$ cat src/rtl/sipo_frame_rx.sv
// Serial-to-parallel frame receiver: start(1), DATA_W bits LSB first, optional even parity, stop(0).
// Parity stage is built only when SIPO_FRAME_RX_PARITY_EN is defined; parity_err is tied low otherwise.
module sipo_frame_rx #(
    parameter int DATA_W = 8
) (
    input  logic              clk,
    input  logic              rst,
    input  logic              sin,
    input  logic              ready,
    output logic [DATA_W-1:0] data,
    output logic              valid,
    output logic              busy,
    output logic              frame_err,
    output logic              overrun,
    output logic              parity_err
);

    localparam int CW = (DATA_W > 1) ? $clog2(DATA_W) : 1;
    localparam logic [CW-1:0] LAST_BIT = CW'(DATA_W - 1);

`ifdef SIPO_FRAME_RX_PARITY_EN
    typedef enum logic [1:0] {IDLE, DATA, PARITY, STOP} state_t;
`else
    typedef enum logic [1:0] {IDLE, DATA, STOP} state_t;
`endif

    state_t            state;
    state_t            state_nx;
    logic [DATA_W-1:0] shreg;
    logic [CW-1:0]     cnt;
    logic              eval;
    logic              eval_stop;
    logic              perr;
    logic              good;

`ifdef SIPO_FRAME_RX_PARITY_EN
    logic par_bit;
`endif

    assign busy = (state != IDLE);

    always_comb begin
        state_nx = state;
        case (state)
            IDLE: if (sin) state_nx = DATA;
            DATA: begin
                if (cnt == LAST_BIT) begin
`ifdef SIPO_FRAME_RX_PARITY_EN
                    state_nx = PARITY;
`else
                    state_nx = STOP;
`endif
                end
            end
`ifdef SIPO_FRAME_RX_PARITY_EN
            PARITY: state_nx = STOP;
`endif
            STOP: state_nx = IDLE;
            default: state_nx = IDLE;
        endcase
    end

    always_ff @(posedge clk or posedge rst) begin
        if (rst) begin
            state <= IDLE;
        end else begin
            state <= state_nx;
        end
    end

    // Frame evaluation happens the cycle after the stop sample; shreg is not
    // disturbed then because a new frame's first data bit comes one edge later.
    always_ff @(posedge clk or posedge rst) begin
        if (rst) begin
            shreg     <= '0;
            cnt       <= '0;
            eval      <= 1'b0;
            eval_stop <= 1'b0;
        end else begin
            eval <= 1'b0;
            case (state)
                IDLE: cnt <= '0;
                DATA: begin
                    shreg <= {sin, shreg[DATA_W-1:1]};
                    cnt   <= cnt + 1'b1;
                end
                STOP: begin
                    eval      <= 1'b1;
                    eval_stop <= sin;
                end
                default: ;
            endcase
        end
    end

`ifdef SIPO_FRAME_RX_PARITY_EN
    always_ff @(posedge clk or posedge rst) begin
        if (rst) begin
            par_bit <= 1'b0;
        end else if (state == PARITY) begin
            par_bit <= sin;
        end
    end

    assign perr = ^{shreg, par_bit};
`else
    assign perr = 1'b0;
`endif

    assign good = eval && !eval_stop && !perr;

    always_ff @(posedge clk or posedge rst) begin
        if (rst) begin
            data       <= '0;
            valid      <= 1'b0;
            frame_err  <= 1'b0;
            overrun    <= 1'b0;
            parity_err <= 1'b0;
        end else begin
            frame_err  <= eval && eval_stop;
            parity_err <= eval && perr;
            overrun    <= good && valid && !ready;
            if (good && (!valid || ready)) begin
                data  <= shreg;
                valid <= 1'b1;
            end else if (valid && ready) begin
                valid <= 1'b0;
            end
        end
    end

endmodule
$ cat config.mk
export PLATFORM = ihp-sg13g2
export DESIGN_NAME = sipo_frame_rx
export DESIGN_NICKNAME = d
export VERILOG_FILES = /design/src/rtl/sipo_frame_rx.sv
export SDC_FILE = /design/constraint.sdc
export NUM_CORES = 1
export LEC_CHECK = 0
export BUFFER_PORTS_ARGS = -buffer_cell sg13g2_buf_2
export CORE_AREA = 25 25 113 116
export CTS_CLUSTER_SIZE = 5
export DETAILED_ROUTE_END_ITERATION = 8
export DIE_AREA = 0 0 138 141
export SKIP_CTS_REPAIR_TIMING = 1
export SLEW_MARGIN = 10
export SYNTH_ARGS = -nofsm -noshare
export SYNTH_HDL_FRONTEND = slang
export SYNTH_SLANG_ARGS = --single-unit
$ cat constraint.sdc
create_clock -name clk -period 0.9 [get_ports clk]
set_input_delay 0.045 -clock clk [delete_from_list [all_inputs] [get_ports clk]]
set_output_delay 0.045 -clock clk [all_outputs]
set_load 0.005 [all_outputs]
Word-level counts from Yosys, hierarchy flattened
Index checks and enable logic that the tools add are counted.
- add/sub/neg operators: 1
- equality and inequality tests: 5
- muxes and demuxes: 7
- reduce and logical (&&, ||, !) cells: 15
- operator list (kind ; number):
    logical AND 1 bit ; 6
    case mux 3 bit (2 select lines) ; 1
    nonzero test 2 bit ; 3
    two-way mux 2 bit ; 2
    inequality test 2 bit, second input constant ; 2
    case mux 2 bit (2 select lines) ; 1
    adder 3 x 1 -> 3 bit, second input constant ; 1
    equality test 3 bit, second input constant ; 1
    logical NOT 1 bit ; 3
    two-way mux 1 bit ; 3
    equality test 2 x 1 -> 1 bit, second input constant ; 1
    equality test 2 bit, second input constant ; 1
    logical NOT 2 bit ; 1
    AND reduction 2 bit ; 1
    logical OR 1 bit ; 1
- bits in registers: 26
- bits of input ports: 4
- output and inout port bits: 13
- word-level logic and storage cells: 37

Depth between registers and ports, before layout
- word-level depth: 4
- mapped depth: 4
- depth with buffers taken out: 3

Worst setup path after synthesis
No wires, ideal clock.
- path type: register -> register
- start: register state[0]
- end: register shreg[0]
- arrival time: 0.614 ns
- required time: 0.778 ns
- slack: 0.165 ns
- stages on the path, launching flop included: 4
- path buffers: 1
- cell sequence: dfrbpq_1 > nor2b_2 > buf_8 > mux2_1
- word-level cells in the longest chain between the ends: 1
- RTL lines (element ; line ; text):
    start, declared ; 27 ; state_t state;
    start signal, assigned ; 67 ; state <= state_nx;
    equality test 2 x 1 -> 1 bit ; 81 ; case (state)
    end signal, assigned ; 84 ; shreg <= {sin, shreg[DATA_W-1:1]};
    end, declared ; 29 ; logic [DATA_W-1:0] shreg;
Every way passes these cells.
A chain may end at the register's enable or synchronous reset.

Worst setup path after layout
- start: register state[1]
- end: register shreg[1]
Same word-level chain as after synthesis.

==> results.yml <==
routing:
  vias_per_cell: 5.62
  finalWirelength_mm: 2.72
  first_pass_iters: 3
  drt_iter0_markers: 26
  drc: 0
  num_vias: 545
  postRouteAntennaNets: 0
  wire_per_inst_um: 28.0
cells_and_area:
  nFillCells: 511
  num-nets-final: 101
  areaGrowthSynthToFinish_pct: 13.3
  fin_cells: 97
  final_common_cell: "dfrbpq_1"
  diodes: 0
  drive_above_1_share_pct: 26.8
  final_cell_mix: "dfrbpq_1, mux2_1, buf_2"
clock_network:
  cts_tree: "done"
  cts_sinks: 26
  clockRootBuffer: "buf_4"
  htreeDepth: 2
  clock_latency_ns: 0.19
  cts.clk_slew.worst_paths_ns: 0.05
  cts_made_buffers: 5
  cts_max_path_buffers: 2
power_and_ir_drop:
  clkPwrFrac_pct: 12.5
  p_leak_nw: 351
  pwr-share-seq_pct: 68.0
  power_switching_mw: 0.664
  combPwrFrac_pct: 19.5
  p_sw_share_pct: 18.8
  cellPowerDensity_nw_per_um2: 1660
  max-vdd-ir-drop_uv: 5180
  intPower_mw: 2.87
sta:
  fmax_ghz: 1.25
  hold_slack_ns: 0.0549
  finalClockSkew_ns: 0.00536
  grt_setup_unrepaired: "no"
  fin_ws_ns: 0.101
  finalCriticalPeriod_ns: 0.799
  final-hold-violation-count: 0
  drv_fanout: 0
  setup_viol: 0
  fin_crit_sh_pct: 88.7
  slew_headroom_pct: 92.5
  tightest_slew_ns: 0.188
  setup_tns_ns: 0
  report.final.slew_viol_count: 0
setup_path:
  timing.critical_path.max_delay_family: "flip-flops"
  path_cells: "nor2b_2 -> buf_8 -> mux2_1"
  startpoint_type: "flop"
  path_class: "reg -> reg"
  slowest_delay_ns: 0.24
  cp_max_fo: 8
  timing.critical_path.buf_inv: 1
  worstPathRequired_ns: 0.98
  worst-endpoint-arrival_ns: 0.88
  cp_slowest_cell: "dfrbpq_1"
  worstSetupEndpointType: "flop"
global_route:
  grt_usage_pct: 2.07
  grt_overflow: 0
  grt_max_degree: 9
  grt_pass1_vias: 636
  grt_pass1_wl_mm: 4.33
  antenna_found_initial: 0
placed_design:
  hpwl_mm: 2.11
  gp_congestion: 0.483
  pre_cts_ws_ns: 0.111
  dp_cells: 90
  port_buffers: 15
yosys:
  avgSynthCellArea_um2: 26.6
  ys_seq_elements: 26
  yosys_warnings: 1
  syn-cell-area_um2: 1890
  yosysUniqueCellTypes: 20
  syn_nets: 75
  synth.largest_area_cell: "dfrbpq_1"
  yosys-top-cells-area: "dfrbpq_1, mux2_1, buf_8, nand3b_1, nor2b_2"
  synth-seq-area-share_pct: 67.5
  synth.top_cell.area_share_pct: 67.5
  synthCells: 71
floorplanning:
  tap_cells: 0
  rows: 23
  io_pins: 17
  coreArea_um2: 7600
  dieWidth_um: 138
  initial_utilization_pct: 24.8
  dieArea_um2: 19500
  die_height_um: 141
status:
  status: "finished clean"
worst_hold_path:
  hold_class: "in -> reg"
flow_run:
  maxCapViolCount: 0
[state kept, by name, summed over array words and instances, names as in the netlist]
| signal | flops |
|---|---|
| data | 8 |
| frame_err | 1 |
| eval | 1 |
| cnt | 3 |
| eval_stop | 1 |
| overrun | 1 |
| shreg | 8 |
| state | 2 |
| valid | 1 |
[per-stage QoR]
stage / power, mW / area, um2 / utilization, %
final: 3.54 / 2140 / 28.1
after global routing: 3.73 / 2140 / 28.1
after CTS: 3.59 / 2140 / 28.1
after detailed placement: 3.15 / 2050 / 27.0
after global placement: 3.11 / 2050 / 27.0
after floorplan: 2.85 / 1890 / -
[cell usage after synthesis, drive strengths merged]
| master | number |
|---|---|
| tielo | 1 |
| nor2 | 2 |
| nand3b | 2 |
| buf | 3 |
| o21ai | 2 |
| mux2 | 18 |
| nand4 | 1 |
| inv | 1 |
| nand2 | 3 |
| and4 | 1 |
| and2 | 2 |
| or2 | 1 |
| nor2b | 3 |
| dfrbpq | 26 |
| nand2b | 3 |
| a22oi | 1 |
| nand3 | 1 |
[per-layer routing]
metal	vias up	wire length [um]	GRT usage [%]
Metal1	316	-	-
Metal2	229	1490	5.06
Metal3	0	1230	3.43
Metal4	0	0	0
Metal5	-	0	0
[final cells by class]
class	count	area [um2]	share of cell area, %
sequential	26	1270	59.6
multi-input combinational	40	546	25.6
timing repair buffer	22	221	10.4
clock buffer	5	72.6	3.40
clock inverter	2	10.9	0.509
tie	1	7.26	0.340
inverter	1	5.44	0.255
[path summary, 6_finish.rpt]
path | from | to | slack (ns) | depth (start not counted)
worst max register to register | state[1]$_DFFE_PP0P_ | shreg[1]$_DFFE_PP0P_ | 0.10 | 3
worst min register to register | eval_stop$_DFFE_PP0P_ | frame_err$_DFF_PP0_ | 0.29 | 1
worst min-delay path | ready | overrun$_DFF_PP0_ | 0.05 | 3
max in group asynchronous | rst | eval_stop$_DFFE_PP0P_ | 0.48 | 3
worst max-delay path | state[1]$_DFFE_PP0P_ | shreg[1]$_DFFE_PP0P_ | 0.10 | 3
min in group asynchronous | rst | overrun$_DFF_PP0_ | 0.16 | 2
[worst min-delay path, stage by stage]
cell and delay, ns:
buf_2 0.05, nand2b_2 0.09, nor2_1 0.03
[cell families (layout without fill, tap and decap cells)]
group | count (synthesis) | after routing | share of synthesized area, %
DFF | 26 | 26 | 67.5
and+or+nand+nor | 19 | 19 | 10.1
muxes | 18 | 18 | 17.3
buffers and inverters | 4 | 30 | 3.17
AOI/OAI and AO/OA | 3 | 3 | 1.54
other | 1 | 1 | 0.385
[power groups by stage]
| stage | logic [mW] | registers [mW] | clock network [mW] |
|---|---|---|---|
| 6_report | 0.690 | 2.41 | 0.443 |
| 4_1_cts | 0.715 | 2.42 | 0.459 |
| 2_1_floorplan | 0.476 | 2.37 | 0 |
| 5_1_grt | 0.766 | 2.46 | 0.506 |
| 3_5_place_dp | 0.713 | 2.43 | 0 |
| 3_3_place_gp | 0.693 | 2.41 | 0 |
(Power assumes the default switching activity.)
